**src/rtl/pc_unit.sv**
```systemverilog
// pc_unit: program-counter unit for the RV32I fetch stage.
//   Holds the fetch PC and the PC of the previously fetched instruction,
//   resolves branch/jal/jalr redirects, freezes on data-side stall or
//   instruction-memory back-pressure, and detects misaligned targets.
//
// Optional feature macro: PC_TRAP_EN
//   Adds trap/mret redirects. A misaligned target then vectors to trap_vec_i
//   instead of halting.
//
// Ports:
//   clk                 clock, all state on rising edge
//   rst                 synchronous active-low reset
//   stall               data-side stall, freezes pc_o and pc_prev_o
//   imem_ready          instruction memory accepted pc_o
//   br_taken/br_target  taken branch and its target
//   jal/jal_target      jal redirect and its target
//   jalr/jalr_target    jalr redirect and its target (bit 0 cleared)
//   trap_i/trap_vec_i   trap redirect and vector      (PC_TRAP_EN only)
//   mret_i/mepc_i       mret redirect and return PC   (PC_TRAP_EN only)
//   pc_o                current fetch PC
//   pc_prev_o           PC of the previously fetched instruction
//   pc_valid_o          pc_o is a legal fetch address
//   redirect_o          one-cycle pulse after a non-sequential PC change
//   misalign_o          misaligned target detected
//   misalign_addr_o     offending target
//
// FSM states:
//   state  | meaning
//   S_BOOT | first cycle after reset, PC held, pc_valid_o rises on exit
//   S_RUN  | normal fetch: redirect, hold or sequential advance
//   S_HALT | misaligned target taken, everything frozen until reset

module pc_unit #(
  parameter int unsigned     XLEN         = 32,
  parameter logic [XLEN-1:0] RESET_VECTOR = '0,
  parameter int unsigned     STEP         = 4,
  parameter int unsigned     C_EXT        = 0
) (
  input  logic            clk,
  input  logic            rst,
  input  logic            stall,
  input  logic            imem_ready,
  input  logic            br_taken,
  input  logic [XLEN-1:0] br_target,
  input  logic            jal,
  input  logic [XLEN-1:0] jal_target,
  input  logic            jalr,
  input  logic [XLEN-1:0] jalr_target,
`ifdef PC_TRAP_EN
  input  logic            trap_i,
  input  logic [XLEN-1:0] trap_vec_i,
  input  logic            mret_i,
  input  logic [XLEN-1:0] mepc_i,
`endif
  output logic [XLEN-1:0] pc_o,
  output logic [XLEN-1:0] pc_prev_o,
  output logic            pc_valid_o,
  output logic            redirect_o,
  output logic            misalign_o,
  output logic [XLEN-1:0] misalign_addr_o
);

  typedef enum logic [1:0] {S_BOOT, S_RUN, S_HALT} state_t;

  state_t          r_state, w_state_nxt;
  logic [XLEN-1:0] r_pc, r_prev, r_maddr;
  logic            r_valid, r_redir, r_mis;
  logic [XLEN-1:0] w_pc_nxt, w_prev_nxt, w_maddr_nxt;
  logic            w_valid_nxt, w_redir_nxt, w_mis_nxt;

  logic            w_req;
  logic [XLEN-1:0] w_tgt;
  logic [XLEN-1:0] w_jalr_tgt;
  logic            w_misalign;

  assign w_jalr_tgt = jalr_target & ~XLEN'(1);

`ifdef PC_TRAP_EN
  logic [XLEN-1:0] w_trap_vec, w_mepc;
  assign w_trap_vec = trap_vec_i & ~XLEN'(3);
  assign w_mepc     = mepc_i & ~XLEN'(3);
`endif

  // Requests are applied lowest priority first so the highest-priority
  // asserted request is the one left in w_tgt; the others are dropped.
  always_comb begin
    w_req = 1'b0;
    w_tgt = '0;
    if (jalr) begin
      w_req = 1'b1;
      w_tgt = w_jalr_tgt;
    end
    if (jal) begin
      w_req = 1'b1;
      w_tgt = jal_target;
    end
    if (br_taken) begin
      w_req = 1'b1;
      w_tgt = br_target;
    end
`ifdef PC_TRAP_EN
    if (mret_i) begin
      w_req = 1'b1;
      w_tgt = w_mepc;
    end
    if (trap_i) begin
      w_req = 1'b1;
      w_tgt = w_trap_vec;
    end
`endif
  end

  assign w_misalign = (C_EXT != 0) ? w_tgt[0] : (w_tgt[1:0] != 2'b00);

  always_comb begin
    w_state_nxt = r_state;
    w_pc_nxt    = r_pc;
    w_prev_nxt  = r_prev;
    w_valid_nxt = r_valid;
    w_redir_nxt = 1'b0;
    w_mis_nxt   = r_mis;
    w_maddr_nxt = r_maddr;
    unique case (r_state)
      S_BOOT: begin
        w_valid_nxt = 1'b1;
        w_state_nxt = S_RUN;
      end
      S_RUN: begin
        // In the trap build misalign_o is a single-cycle pulse.
        w_mis_nxt = 1'b0;
        if (w_req && !w_misalign) begin
          w_pc_nxt    = w_tgt;
          w_prev_nxt  = r_pc;
          w_redir_nxt = 1'b1;
        end else if (w_req) begin
          w_mis_nxt   = 1'b1;
          w_maddr_nxt = w_tgt;
`ifdef PC_TRAP_EN
          w_pc_nxt    = w_trap_vec;
          w_prev_nxt  = r_pc;
          w_redir_nxt = 1'b1;
`else
          w_valid_nxt = 1'b0;
          w_state_nxt = S_HALT;
`endif
        end else if (!stall && imem_ready) begin
          w_pc_nxt   = r_pc + XLEN'(STEP);
          w_prev_nxt = r_pc;
        end
      end
      S_HALT: begin
      end
      default: w_state_nxt = S_BOOT;
    endcase
  end

  always_ff @(posedge clk) begin
    if (!rst) begin
      r_state <= S_BOOT;
      r_pc    <= RESET_VECTOR;
      r_prev  <= RESET_VECTOR;
      r_valid <= 1'b0;
      r_redir <= 1'b0;
      r_mis   <= 1'b0;
      r_maddr <= '0;
    end else begin
      r_state <= w_state_nxt;
      r_pc    <= w_pc_nxt;
      r_prev  <= w_prev_nxt;
      r_valid <= w_valid_nxt;
      r_redir <= w_redir_nxt;
      r_mis   <= w_mis_nxt;
      r_maddr <= w_maddr_nxt;
    end
  end

  assign pc_o            = r_pc;
  assign pc_prev_o       = r_prev;
  assign pc_valid_o      = r_valid;
  assign redirect_o      = r_redir;
  assign misalign_o      = r_mis;
  assign misalign_addr_o = r_maddr;

endmodule

```
**config.mk**
```make
export PLATFORM = ihp-sg13g2
export DESIGN_NAME = pc_unit
export DESIGN_NICKNAME = d
export VERILOG_FILES = /design/src/rtl/pc_unit.sv
export SDC_FILE = /design/constraint.sdc
export NUM_CORES = 1
export LEC_CHECK = 0
export ABC_AREA = 1
export BUFFER_PORTS_ARGS = -buffer_cell sg13g2_buf_2
export CAP_MARGIN = 20
export CELL_PAD_IN_SITES_DETAIL_PLACEMENT = 0
export CELL_PAD_IN_SITES_GLOBAL_PLACEMENT = 2
export CORE_ASPECT_RATIO = 0.6
export CORE_MARGIN = 17
export CORE_UTILIZATION = 33
export DETAILED_ROUTE_END_ITERATION = 6
export GPL_TIMING_DRIVEN = 0
export PLACE_DENSITY = 0.88
export SLEW_MARGIN = 20
export SYNTH_ARGS = -nofsm -noshare
export SYNTH_HDL_FRONTEND = slang
export SYNTH_SLANG_ARGS = --single-unit
```
**constraint.sdc**
```tcl
create_clock -name clk -period 3.4 [get_ports clk]
set_input_delay 0.68 -clock clk [delete_from_list [all_inputs] [get_ports clk]]
set_output_delay 0.68 -clock clk [all_outputs]
set_load 0.1 [all_outputs]
```
**After elaboration in Yosys (flattened, before gate mapping)**

Cells that the tools add are included.

- Add/subtract/negate cells: 1
- Multiply operators: 0
- Divide/modulo/power cells: 0
- Magnitude comparators: 0
- Eq/ne operators: 5
- Shifts and indexed selects: 0
- Mux-type cells: 21
- Bitwise logic cells: 2
- Reductions and logical operators: 13

Operators by type and width:

| cell | count |
|---|---|
| 32-bit 2-to-1 mux | 9 |
| 32-bit by 3-bit adder with 32-bit output (second input constant) | 1 |
| 3-bit AND reduction | 4 |
| 1-bit 2-to-1 mux | 8 |
| 2-bit one-hot mux with 3 select lines | 1 |
| 2-bit nonzero test | 3 |
| 2-bit 2-to-1 mux | 2 |
| 2-bit inequality test (second input constant) | 2 |
| 2-bit by 1-bit == test with 1-bit output (second input constant) | 1 |
| 2-bit == test (second input constant) | 1 |
| 1-bit logical AND | 2 |
| 1-bit zero test | 2 |
| 2-bit zero test | 1 |
| 2-bit by 1-bit inequality test with 1-bit output (second input constant) | 1 |
| 1-bit NOT | 2 |
| 1-bit one-hot mux with 2 select lines | 1 |
| 2-bit AND reduction | 1 |

- Bits in registers: 101
- Latch bits: 0
- Memory bits (writable): 0
- Bits in read-only memories: 0
- Input bits: 103
- Output and inout port bits: 99
- Logic and storage cells: 49
- Memories: 0

**Logic depth before layout (Yosys ltp)**

Gate-level depths: netlist (run 1).

- Word-level depth: 8
- Depth in mapped cells: 15
- Depth with buffers taken out: 15

**Worst setup path before layout (run 1)**

No wires, ideal clock.

- Path kind: reg2reg
- Start: reg r_pc[2] (netlist: pc_o[2])
- End: reg r_pc[28] (netlist: pc_o[28])
- Setup time: 0.126 ns
- Arrival time: 2.481 ns
- Data required time: 3.274 ns
- Path slack: 0.793 ns
- Cell stages (with the launch flop): 15
- Buffers on the path: 0
- Clock period less this slack: 2.607 ns
- Cell sequence: dfrbpq_1 nand2_2 nor3_2 nand4_1 nor3_2 nand4_1 nor3_2 nand4_1 nor3_2 nand4_1 nor3_2 nand2_2 xnor2_1 o21ai_1 a21oi_1

- Cells in the longest elaborated chain, start to end: 4

Ends and longest elaborated chain:

| item | line | source |
|---|---|---|
| start, declared | 66 | `logic [XLEN-1:0] r_pc, r_prev, r_maddr;` |
| start signal, assigned | 168 | `r_pc <= w_pc_nxt;` |
| 32-bit by 3-bit adder with 32-bit output | 147 | `w_pc_nxt = r_pc + XLEN'(STEP);` |
| 32-bit 2-to-1 mux | 146 | `end else if (!stall && imem_ready) begin` |
| 32-bit 2-to-1 mux | 135 | `end else if (w_req) begin` |
| 32-bit 2-to-1 mux | 131 | `if (w_req && !w_misalign) begin` |

Every way passes these cells. The select of a mux whose other input is x is not followed.
A chain may end at the register's enable or synchronous reset.

**Final worst setup path (run 1)**

- Start: reg r_pc[5] (netlist: pc_o[5])
- End: reg r_pc[28] (netlist: pc_o[28])

Same word-level chain as after synthesis.

==> summary.md, run 1 <==
| Metric | Value |
|---|---|
| Status | `complete, but fails checks` |
| Failing checks | `fanout limit` |
| Max_cap viols | `0` |
| Slew Limit Headroom | `88.6%` |
| Crit Path Category | `flip-flop to flip-flop` |
| Synthesized instance count | `652` |
| Synth Warn # | `1` |
| Total Nets Final | `1116` |
| Chip height | `roughly 170 um` |
| Metal2 Wirelength | `15.2 mm` |
| First-iteration detailed-routing DRC count | `248` |
| Synth cell count leaders | `o21ai_1, a21oi_1, dfrbpq_1, inv_1, nand2_1` |
| CTS Root Buffer Type | `buf_8` |
| Fill count | `1791` |
| CTS tree | `built` |
| Reg2Reg Setup Slack | `0.64 ns` |
| Leading area contributor after synthesis | `dfrbpq_1` |
| Area of the multi-input gates | `a little under 4000 sq um` |
| Setup tns final | `0 ns` |
| ANT nets after route | `0` |
| RSZ-0062 raised after global routing | `false` |
| Well Taps | `0` |
| R2R Path End | `pc_o[28]` |
| Antenna violations before repair | `0` |
| Max-fanout violation count | `1` |
| Flops & latches, synth | `97` |
| Clock Tree Buf Depth | `2` |
| Worst hold-check path type | `flip-flop to flip-flop` |
| H-tree Lvls | `4` |
| DRC Markers | `0` |
| Period minus WS final | `~2.8 ns` |
| Drt total wl | `between 30 and 40 mm` |
| TritonRoute pass-1 iters | `4` |
| Post-DR vias/cell | `about 5.5` |
| Crit-path slowest cell | `nand4_1` |
| First-pass GRT wire length | `45.8 mm` |
| Critical path fanouts, max | `8` |
| Sequential share of the synthesized area | `roughly 50%` |
| CP Capture Type | `flip-flop` |
| Worst Path Required | `3.57 ns` |
| Worst skew pair latency | `0.30 ns` |
| Pwr per Cell Area | `around 270 nW/um^2` |
| Layout Utilization | `46.8%` |
| Synth-to-layout area growth | `38.8%` |
| Die area | `41600 sq um` |
| Metal3 wire len | `16.4 mm` |
| Worst vdd ir | `7.01 mV` |
| CP most frequent cell | `nor3_2` |
| Antenna cell count | `0` |
| Highest metal used | `Metal5` |
| Clock-pin slew on the worst setup and hold paths | `~0.030 ns` |
| CTS buffer count | `17` |
| CP Capture Point | `pc_o[28]` |
| Final period util | `81.2%` |
| Worst-margin pin slew | `0.287 ns` |
| Number of global-route vias before repair | `5980` |
| Synth top area share | `50.4%` |
| Post-CTS Setup Bufs | `0` |
| Synth Area per Inst | `~14 sq um` |
| Design Area, Final | `13100 sq um` |
| CTS Hold Buffers Added | `0` |
| Fin. max-slew vios | `0` |
| Crit path largest cell delay | `0.27 ns` |
| Critical path launch point type | `flip-flop` |
| Boundary Pins | `202` |
| Xor and xnor area share after synthesis | `0.923%` |
| Port Buf Inserts | `194` |
| Netlist cell types | `26` |
| Crit path from | `pc_o[5]` |
| R2R Path Start | `pc_o[5]` |
| Initial Util | `33.7%` |
| FMAX | `0.362 GHz` |
| CP Cell Sequence | `inv_1 -> nor3_2 -> nand4_1 -> nor3_2 -> nand4_1 -> nor3_2 -> nand4_1 -> nor3_2 -> nand4_1 -> nor3_2 -> buf_1 -> nand2_2 -> xnor2_1 -> o21ai_1 -> a21oi_1` |
| Count leader, synth | `o21ai_1` |
| PostCTS Resize Cnt | `0` |
| Vias | `5594` |
| Largest family of logic cells by synthesized area | `compound AO/OA/AOI/OAI gates` |
| GRT Overall Usage | `slightly above 10%` |
| Crit path DAT | `2.93 ns` |
| Top FF cell, synth | `dfrbpq_1` |
| Mux cell area share after synthesis | `0%` |
| Final Hold Viols | `0` |
| Area share of and/or/nand/nor cells after synthesis | `13.2%` |
| Row count | `34` |
| Hold_sp | `pc_prev_o[13]` |
| RePlAce Congestion | `0.569` |
| Static Leakage | `984 nW` |
| Post-Route Skew | `between 0.01 and 0.015 ns` |
| Cell Area, Synth | `9440 sq um` |
| Sequential cell area | `roughly 4800 sq um` |
| Routed len/inst | `31.3 um` |
| Post-synthesis compound-gate area fraction | `26.7%` |
| Placed cells | `994` |
| DP Area | `12300 sq um` |
| FF-to-FF path depth | `15` |
| Die W | `252 um` |
| Overflow after GRT | `0` |
| Post-DP HPWL | `approximately 27 mm` |
| Core Footprint | `28000 sq um` |
| Share of cells above drive strength 1 | `21.6%` |
| Largest cells by area after synthesis | `dfrbpq_1, o21ai_1, a21oi_1, nand2_1, inv_1` |
| Num Clock Sinks | `97` |
| Finished Layout Cells | `1026` |
| # setup viols final | `0` |
| Largest net degree at the start of global routing | `17` |
| Metal4 WL | `537 um` |
[state kept, by name (all words and copies together) (netlist names)]
register	flops
misalign_addr_o	32
pc_o	30
pc_prev_o	30
r_state	2
misalign_o	1
pc_valid_o	1
redirect_o	1
[worst min-delay path by stage]
stage / endpoint / slack, ns / cells after the start
floorplan: r_state[1] / 0.30 / 2
global placement: misalign_addr_o[8] / 0.28 / 2
detailed placement: misalign_addr_o[31] / 0.28 / 2
CTS: pc_prev_o[20] / 0.29 / 2
global route: pc_prev_o[21] / 0.30 / 2
finish: pc_prev_o[13] / 0.29 / 2
[critical path, delay by kind of cell, from the launching register on]
| kind | cells | cell delay [ns] |
|---|---|---|
| AND/OR/NAND/NOR | 10 | 1.80 |
| buffers and inverters | 2 | 0.30 |
| flip-flops | 1 | 0.24 |
| AO/OA/AOI/OAI | 2 | 0.20 |
| XOR/XNOR | 1 | 0.10 |
[power breakdown]
part | switching, W | internal, W | total [W]
sequential | 0.0000356 | 0.00166 | 0.00170
clock | 0.000378 | 0.000718 | 0.00110
combinational | 0.000539 | 0.000156 | 0.000695
[stage by stage]
stage	hold slack, ns	total power, W	setup slack [ns]
2_1_floorplan	0.305	0.00218	0.793
3_3_place_gp	0.276	0.00238	0.626
3_5_place_dp	0.279	0.00241	0.466
4_1_cts	0.289	0.00350	0.650
5_1_grt	0.300	0.00359	0.310
6_report	0.285	0.00349	0.639
[final cells by class]
type | instances | share of cell area (%)
Sequential cell | 97 | 36.3
Multi-Input combinational cell | 423 | 29.4
Timing Repair Buffer | 243 | 16.1
Clock buffer | 17 | 5.72
Tie cell | 101 | 5.59
Inverter | 77 | 3.21
Buffer | 53 | 3.00
Clock inverter | 15 | 0.623
[routing by layer]
metal   vias up  track usage (%)
Metal1     2927                -
Metal2     2605             22.1
Metal3       60             18.7
Metal4        2                0
Metal5        -                0
[cells in the final DEF (no fill, tap or decap)]
cell,n
a21o_1,2
a21oi_1,108
a21oi_2,1
a221oi_1,8
a22oi_1,31
and2_1,2
buf_1,100
buf_16,16
buf_2,195
buf_4,1
buf_8,1
dfrbpq_1,97
inv_1,91
inv_2,1
nand2_1,76
nand2_2,2
nand2b_1,13
nand3_1,18
nand3b_1,2
nand4_1,5
nor2_1,24
nor2b_1,2
nor3_1,2
nor3_2,5
o21ai_1,116
tiehi,97
tielo,4
xnor2_1,6
[kinds of logic after synthesis]
family | after synthesis
and+or+nand+nor | 151
buffers and inverters | 130
xor gates and xnor gates | 6
other | 2
AOI/OAI and AO/OA | 266
DFF | 97
(Power assumes the default switching activity.)
==> run 2, diff against run 1 <==
--- a/config.mk
+++ b/config.mk
@@ -5,17 +5,17 @@
 export SDC_FILE = /design/constraint.sdc
 export NUM_CORES = 1
 export LEC_CHECK = 0
-export ABC_AREA = 1
+export ABC_AREA = 0
 export BUFFER_PORTS_ARGS = -buffer_cell sg13g2_buf_2
 export CAP_MARGIN = 20
 export CELL_PAD_IN_SITES_DETAIL_PLACEMENT = 0
 export CELL_PAD_IN_SITES_GLOBAL_PLACEMENT = 2
 export CORE_ASPECT_RATIO = 0.6
 export CORE_MARGIN = 17
-export CORE_UTILIZATION = 33
+export CORE_UTILIZATION = 29
 export DETAILED_ROUTE_END_ITERATION = 6
 export GPL_TIMING_DRIVEN = 0
-export PLACE_DENSITY = 0.88
+export PLACE_DENSITY = 0.8
 export SLEW_MARGIN = 20
 export SYNTH_ARGS = -nofsm -noshare
 export SYNTH_HDL_FRONTEND = slang
==> constraint.sdc (replaced) <==
create_clock -name clk -period 2.3 [get_ports clk]
set_input_delay 0.46 -clock clk [delete_from_list [all_inputs] [get_ports clk]]
set_output_delay 0.46 -clock clk [all_outputs]
set_load 0.1 [all_outputs]
==> summary.md, run 2 <==
| Metric | Value |
|---|---|
| Status | `complete, but fails checks` |
| Failing checks | `fanout limit` |
| Well Taps | `0` |
| Routed len/inst | `33.4 um` |
| Chip height | `177 um` |
| Worst Path Required | `2.48 ns` |
| Post-CTS Setup Bufs | `0` |
| Row count | `37` |
| TritonRoute pass-1 iters | `4` |
| Worst vdd ir | `3.81 mV` |
| Antenna cell count | `0` |
| Max-fanout violation count | `1` |
| Worst-margin pin slew | `0.396 ns` |
| Commonest cells after routing, fill and taps aside | `buf_2, nand2_1, buf_1` |
| GRT Overall Usage | `9.39%` |
| Critical path fanouts, max | `8` |
| Post-DR vias/cell | `5.61` |
| Most common cell after layout, fill and taps aside | `buf_2` |
| Vias | `5849` |
| Synth-to-layout area growth | `37.3%` |
| Netlist cell types | `31` |
| Cell Area, Synth | `9860 sq um` |
| Crit Path Category | `primary input to flip-flop` |
| Setup WS post-layout | `0.291 ns` |
| Synth Area per Inst | `14.8 sq um` |
| RSZ-0062 raised after global routing | `false` |
| Initial Util | `between 20% and 30%` |
| Synth cell count leaders | `nand2_1, dfrbpq_1, a21oi_1, o21ai_1, buf_1` |
| Crit-path slowest cell | `buf_1` |
| Area share of and/or/nand/nor cells after synthesis | `22.6%` |
| Synth Warn # | `1` |
| Fill count | `2182` |
| Number of global-route vias before repair | `6143` |
| CTS Hold Buffers Added | `0` |
| Pwr per Cell Area | `349 nW/um^2` |
| Pre-CTS WS | `0.0201 ns` |
| ANT nets after route | `0` |
| Boundary Pins | `202` |
| Share of cells above drive strength 1 | `between 20% and 30%` |
| Count leader, synth | `nand2_1` |
| Final period util | `87.4%` |
| Overflow after GRT | `0` |
| Antenna violations before repair | `0` |
| Final Hold Viols | `0` |
| CTS Root Buffer Type | `buf_8` |
| Max FFs per register | `32` |
| H-tree Lvls | `4` |
| Leading area contributor after synthesis | `dfrbpq_1` |
| Worst skew pair latency | `between 0.3 and 0.4 ns` |
| CP Capture Type | `flip-flop` |
| Synthesized instance count | `approximately 670` |
| Die area | `roughly 48000 sq um` |
| Die W | `272 um` |
| Clock Tree Buf Depth | `2` |
| Port Buf Inserts | `approximately 190` |
| PostCTS Resize Cnt | `0` |
| Static Leakage | `1280 nW` |
| Fin. max-slew vios | `0` |
| Sequential cell area | `4750 sq um` |
| Worst hold-check path type | `flip-flop to flip-flop` |
| Critical path launch point type | `primary input` |
| Xor and xnor area share after synthesis | `0%` |
| Largest cells by area after synthesis | `dfrbpq_1, nand2_1, a21oi_1, o21ai_1, a22oi_1` |
| Top FF cell, synth | `dfrbpq_1` |
| Setup tns final | `0 ns` |
| Post-Route Skew | `0.0171 ns` |
| FMAX | `0.498 GHz` |
| CP Cell Sequence | `buf_2 -> nor2b_1 -> buf_2 -> buf_1 -> buf_2 -> buf_1 -> a22oi_1 -> o21ai_1 -> nand3_1 -> a21oi_1` |
| Total Nets Final | `1133` |
| CTS tree | `built` |
| # setup viols final | `0` |
| Crit path DAT | `2.19 ns` |
| RePlAce Congestion | `0.549` |
| First-iteration detailed-routing DRC count | `319` |
| Synth top area share | `48.2%` |
| Largest net degree at the start of global routing | `17` |
| Num Clock Sinks | `97` |
| First-pass GRT wire length | `49.1 mm` |
| Core Footprint | `33200 sq um` |
| Area of the multi-input gates | `between 4000 and 5000 sq um` |
| PnR Total Power | `~0.0047 W` |
| CP most frequent cell | `buf_2` |
| Sequential share of the synthesized area | `between 40 and 50%` |
| Drt total wl | `roughly 35 mm` |
| Period minus WS final | `about 2.0 ns` |
| Slew Limit Headroom | `84.2%` |
| DRC Markers | `0` |
| CTS buffer count | `17` |
| Post-DP HPWL | `29.6 mm` |
| Crit path largest cell delay | `0.24 ns` |
| Mux cell area share after synthesis | `2.21%` |
| Clock-pin slew on the worst setup and hold paths | `0.03 ns` |
| Largest family of logic cells by synthesized area | `simple AND/OR/NAND/NOR gates` |
| Flops & latches, synth | `97` |
| Post-synthesis compound-gate area fraction | `20.7%` |
| Max_cap viols | `0` |
[run 2: cell count changes after synthesis, sizes merged, moves of 15 or more]
cell,delta
inv,-65
nand2,+62
o21ai,-53
nand3,+24
a21oi,-23
a22oi,+15
[run 2: kinds of logic (layout without fill, tap and decap cells)]
family	count (synthesis)	in the layout
AND/OR/NAND/NOR	269	269
AO/OA/AOI/OAI	209	209
flip-flops	97	97
buffers and inverters	78	355
multiplexers	12	12
other	2	101
[run 2: per-stage QoR]
step	hold WS, ns	area [sq um]	utilization, %	instances
CTS	0.281	13500	40.7	1043
global route	0.305	13500	40.7	1043
global placement	0.273	12300	37.1	960
detailed placement	0.272	12700	38.2	1011
finish	0.278	13500	40.7	1043
floorplan	0.256	10600	-	766
[run 2: metal layers]
metal / up-vias / wire, um / GRT usage [%]
Metal1: 3052 / - / -
Metal2: 2726 / 16700 / 19.9
Metal3: 71 / 17600 / 17.7
Metal4: 0 / 535 / 0.0899
Metal5: - / 0 / 0
[run 2: final cells by class]
type	count	share of cell area (%)
multi-input combinational	490	33.1
tie	101	5.41
buffer	66	4.05
clock buffer	17	5.53
timing repair buffer	245	15.7
sequential	97	35.1
inverter	12	0.482
clock inverter	15	0.603
[run 2: final timing paths]
check        depth (start not counted)  slack (ns)                   to        from
min                                  1        0.28           r_state[0]  r_state[0]
max reg2reg                          8        0.47             pc_o[26]     pc_o[6]
min reg2reg                          1        0.28           r_state[0]  r_state[0]
max                                 10        0.29  misalign_addr_o[16]         jal
[run 2: critical path, delay by kind of cell]
| kind | cells | cell delay [ns] |
|---|---|---|
| buffers and inverters | 5 | 0.91 |
| AOI/OAI and AO/OA | 3 | 0.52 |
| and+or+nand+nor | 2 | 0.30 |
[run 2: power breakdown]
| part | switching (W) | internal (W) | total [W] |
|---|---|---|---|
| Sequential | 0.0000254 | 0.00236 | 0.00238 |
| Combinational | 0.000509 | 0.000188 | 0.000698 |
| Clock | 0.000581 | 0.00106 | 0.00164 |
| Total | 0.00112 | 0.00361 | 0.00472 |
==> run 3, diff against run 2 <==
--- a/config.mk
+++ b/config.mk
@@ -8,14 +8,12 @@
 export ABC_AREA = 0
 export BUFFER_PORTS_ARGS = -buffer_cell sg13g2_buf_2
 export CAP_MARGIN = 20
-export CELL_PAD_IN_SITES_DETAIL_PLACEMENT = 0
-export CELL_PAD_IN_SITES_GLOBAL_PLACEMENT = 2
 export CORE_ASPECT_RATIO = 0.6
 export CORE_MARGIN = 17
-export CORE_UTILIZATION = 29
+export CORE_UTILIZATION = 41
 export DETAILED_ROUTE_END_ITERATION = 6
 export GPL_TIMING_DRIVEN = 0
-export PLACE_DENSITY = 0.8
+export PLACE_DENSITY = 0.71
 export SLEW_MARGIN = 20
 export SYNTH_ARGS = -nofsm -noshare
 export SYNTH_HDL_FRONTEND = slang
==> summary.md, run 3 (synthesized netlist as in run 2, its figures left out) <==
| Metric | Value |
|---|---|
| Commonest cells after routing, fill and taps aside | `buf_2, nand2_1, buf_1` |
| PostCTS Resize Cnt | `0` |
| Metal4 WL | `around 1.3 mm` |
| Finished Layout Cells | `between 1000 and 1500` |
| Critical path launch point type | `primary input` |
| Worst-margin pin slew | `0.370 ns` |
| CP Capture Type | `flip-flop` |
| Vias | `between 6000 and 7000` |
| Crit Path Category | `primary input to flip-flop` |
| CP Cell Sequence | `buf_2 -> nor2b_1 -> buf_2 -> buf_1 -> buf_2 -> buf_1 -> a22oi_1 -> o21ai_1 -> a21oi_1 -> nor3_1` |
| First-iteration detailed-routing DRC count | `310` |
| Routed len/inst | `30.7 um` |
| TritonRoute pass-1 iters | `4` |
| Worst skew pair latency | `approximately 0.3 ns` |
| CTS buffer count | `17` |
| CTS Root Buffer Type | `buf_8` |
| Die W | `234 um` |
| Share of cells above drive strength 1 | `22.3%` |
| # setup viols final | `0` |
| R2R Path End | `pc_o[20]` |
| RePlAce Congestion | `0.561` |
| Max-fanout violation count | `1` |
| Number of global-route vias before repair | `a little over 6000` |
| Boundary Pins | `202` |
| Clock-pin slew on the worst setup and hold paths | `about 0.03 ns` |
| Num Clock Sinks | `97` |
| Highest metal used | `Metal5` |
| Most common cell after layout, fill and taps aside | `buf_2` |
| Antenna violations before repair | `0` |
| Worst vdd ir | `between 8 and 9 mV` |
| Synth-to-layout area growth | `37.3%` |
| Failing checks | `fanout limit` |
| Period minus WS final | `1.91 ns` |
| Drt total wl | `32.0 mm` |
| Post-Route Skew | `0.00469 ns` |
| Well Taps | `0` |
| Row count | `31` |
| Worst hold-check path type | `flip-flop to flip-flop` |
| CP most frequent cell | `buf_2` |
| Critical path fanouts, max | `8` |
| R2R Path Start | `pc_o[6]` |
| FF-to-FF path depth | `8` |
| GRT Overall Usage | `11.7%` |
| Post-DR vias/cell | `~5.8` |
| Antenna cell count | `0` |
| CTS tree | `built` |
| ANT nets after route | `0` |
| Chip height | `approximately 150 um` |
| FMAX | `~0.52 GHz` |
| Die area | `36100 sq um` |
| Final period util | `about 83%` |
| Worst path bufs/invs | `5` |
| Reg2Reg Setup Slack | `0.52 ns` |
| CTS Hold Buffers Added | `0` |
| DRC Markers | `0` |
| Fin. max-slew vios | `0` |
| Post-DP HPWL | `~27 mm` |
| Hold path endpoint | `r_state[0]` |
| Final Hold Viols | `0` |
| Max_cap viols | `0` |
| RSZ-0062 raised after global routing | `false` |
| Total Nets Final | `~1100` |
| Overflow after GRT | `0` |
| Clock Tree Buf Depth | `2` |
| Initial Util | `42.1%` |
| Core Footprint | `between 20000 and 25000 sq um` |
| Hold_sp | `r_state[0]` |
| Pwr per Cell Area | `346 nW/um^2` |
| Setup tns final | `0 ns` |
| Delay-heaviest family, CP | `buffers and inverters` |
| Metal3 wire len | `16.3 mm` |
| Placed cells | `between 1000 and 1500` |
| Crit path largest cell delay | `0.23 ns` |
| H-tree Lvls | `4` |
| Largest net degree at the start of global routing | `17` |
| Cell depth of the worst hold path | `1` |
| Slew Limit Headroom | `85.2%` |
| Static Leakage | `~680 nW` |
| Port Buf Inserts | `194` |
| Worst Path Required | `2.46 ns` |
| Crit path DAT | `2.06 ns` |
| Fill count | `1334` |
| Crit-path slowest cell | `buf_1` |
| Metal2 Wirelength | `14.2 mm` |
| Post-CTS Setup Bufs | `0` |
| Max FFs per register | `32` |
| First-pass GRT wire length | `47.2 mm` |
| Final hold slack | `0.287 ns` |
| Status | `complete, but fails checks` |
run 3: cell counts in the layout (fill, tap and decap cells not counted):
No cell type changed its count.
run 3: metal layers:
layer | GRT usage [%] | up-vias
Metal1 | - | 3046
Metal2 | 24.7 | 2783
Metal3 | 21.9 | 226
Metal4 | 0.159 | 20
Metal5 | 0.135 | -
run 3: stage by stage:
stage	utilization, %	setup WS, ns	cell area (sq um)	power (W)
after floorplan	-	0.587	10600	0.00283
after global placement	52.7	0.468	12300	0.00303
after detailed placement	54.3	0.140	12700	0.00308
after CTS	57.9	0.441	13500	0.00468
after global routing	57.9	0.278	13500	0.00482
final	57.9	0.395	13500	0.00468
run 3: final cells by class:
cell class | count | area, sq um | area share (%)
multi-input combinational | 490 | 4480 | 33.1
clock inverter | 15 | 81.6 | 0.603
buffer | 66 | 548 | 4.05
timing repair buffer | 245 | 2130 | 15.7
sequential | 97 | 4750 | 35.1
inverter | 12 | 65.3 | 0.482
tie | 101 | 733 | 5.41
clock buffer | 17 | 749 | 5.53
run 3: worst max path at each step:
stage | start | slack [ns] | cells after the start | to
after floorplan | pc_o[2] | 0.59 | 9 | pc_o[20]
after global placement | jal | 0.47 | 7 | pc_o[25]
after detailed placement | br_taken | 0.14 | 11 | pc_o[27]
after CTS | br_taken | 0.44 | 11 | pc_o[28]
after global routing | br_taken | 0.28 | 11 | pc_o[16]
final | jal | 0.39 | 10 | pc_o[25]
run 3: power breakdown:
part / total (W) / switching (W) / internal, W
Combinational: 0.000691 / 0.000502 / 0.000188
Clock: 0.00161 / 0.000547 / 0.00106
Sequential: 0.00238 / 0.0000255 / 0.00236
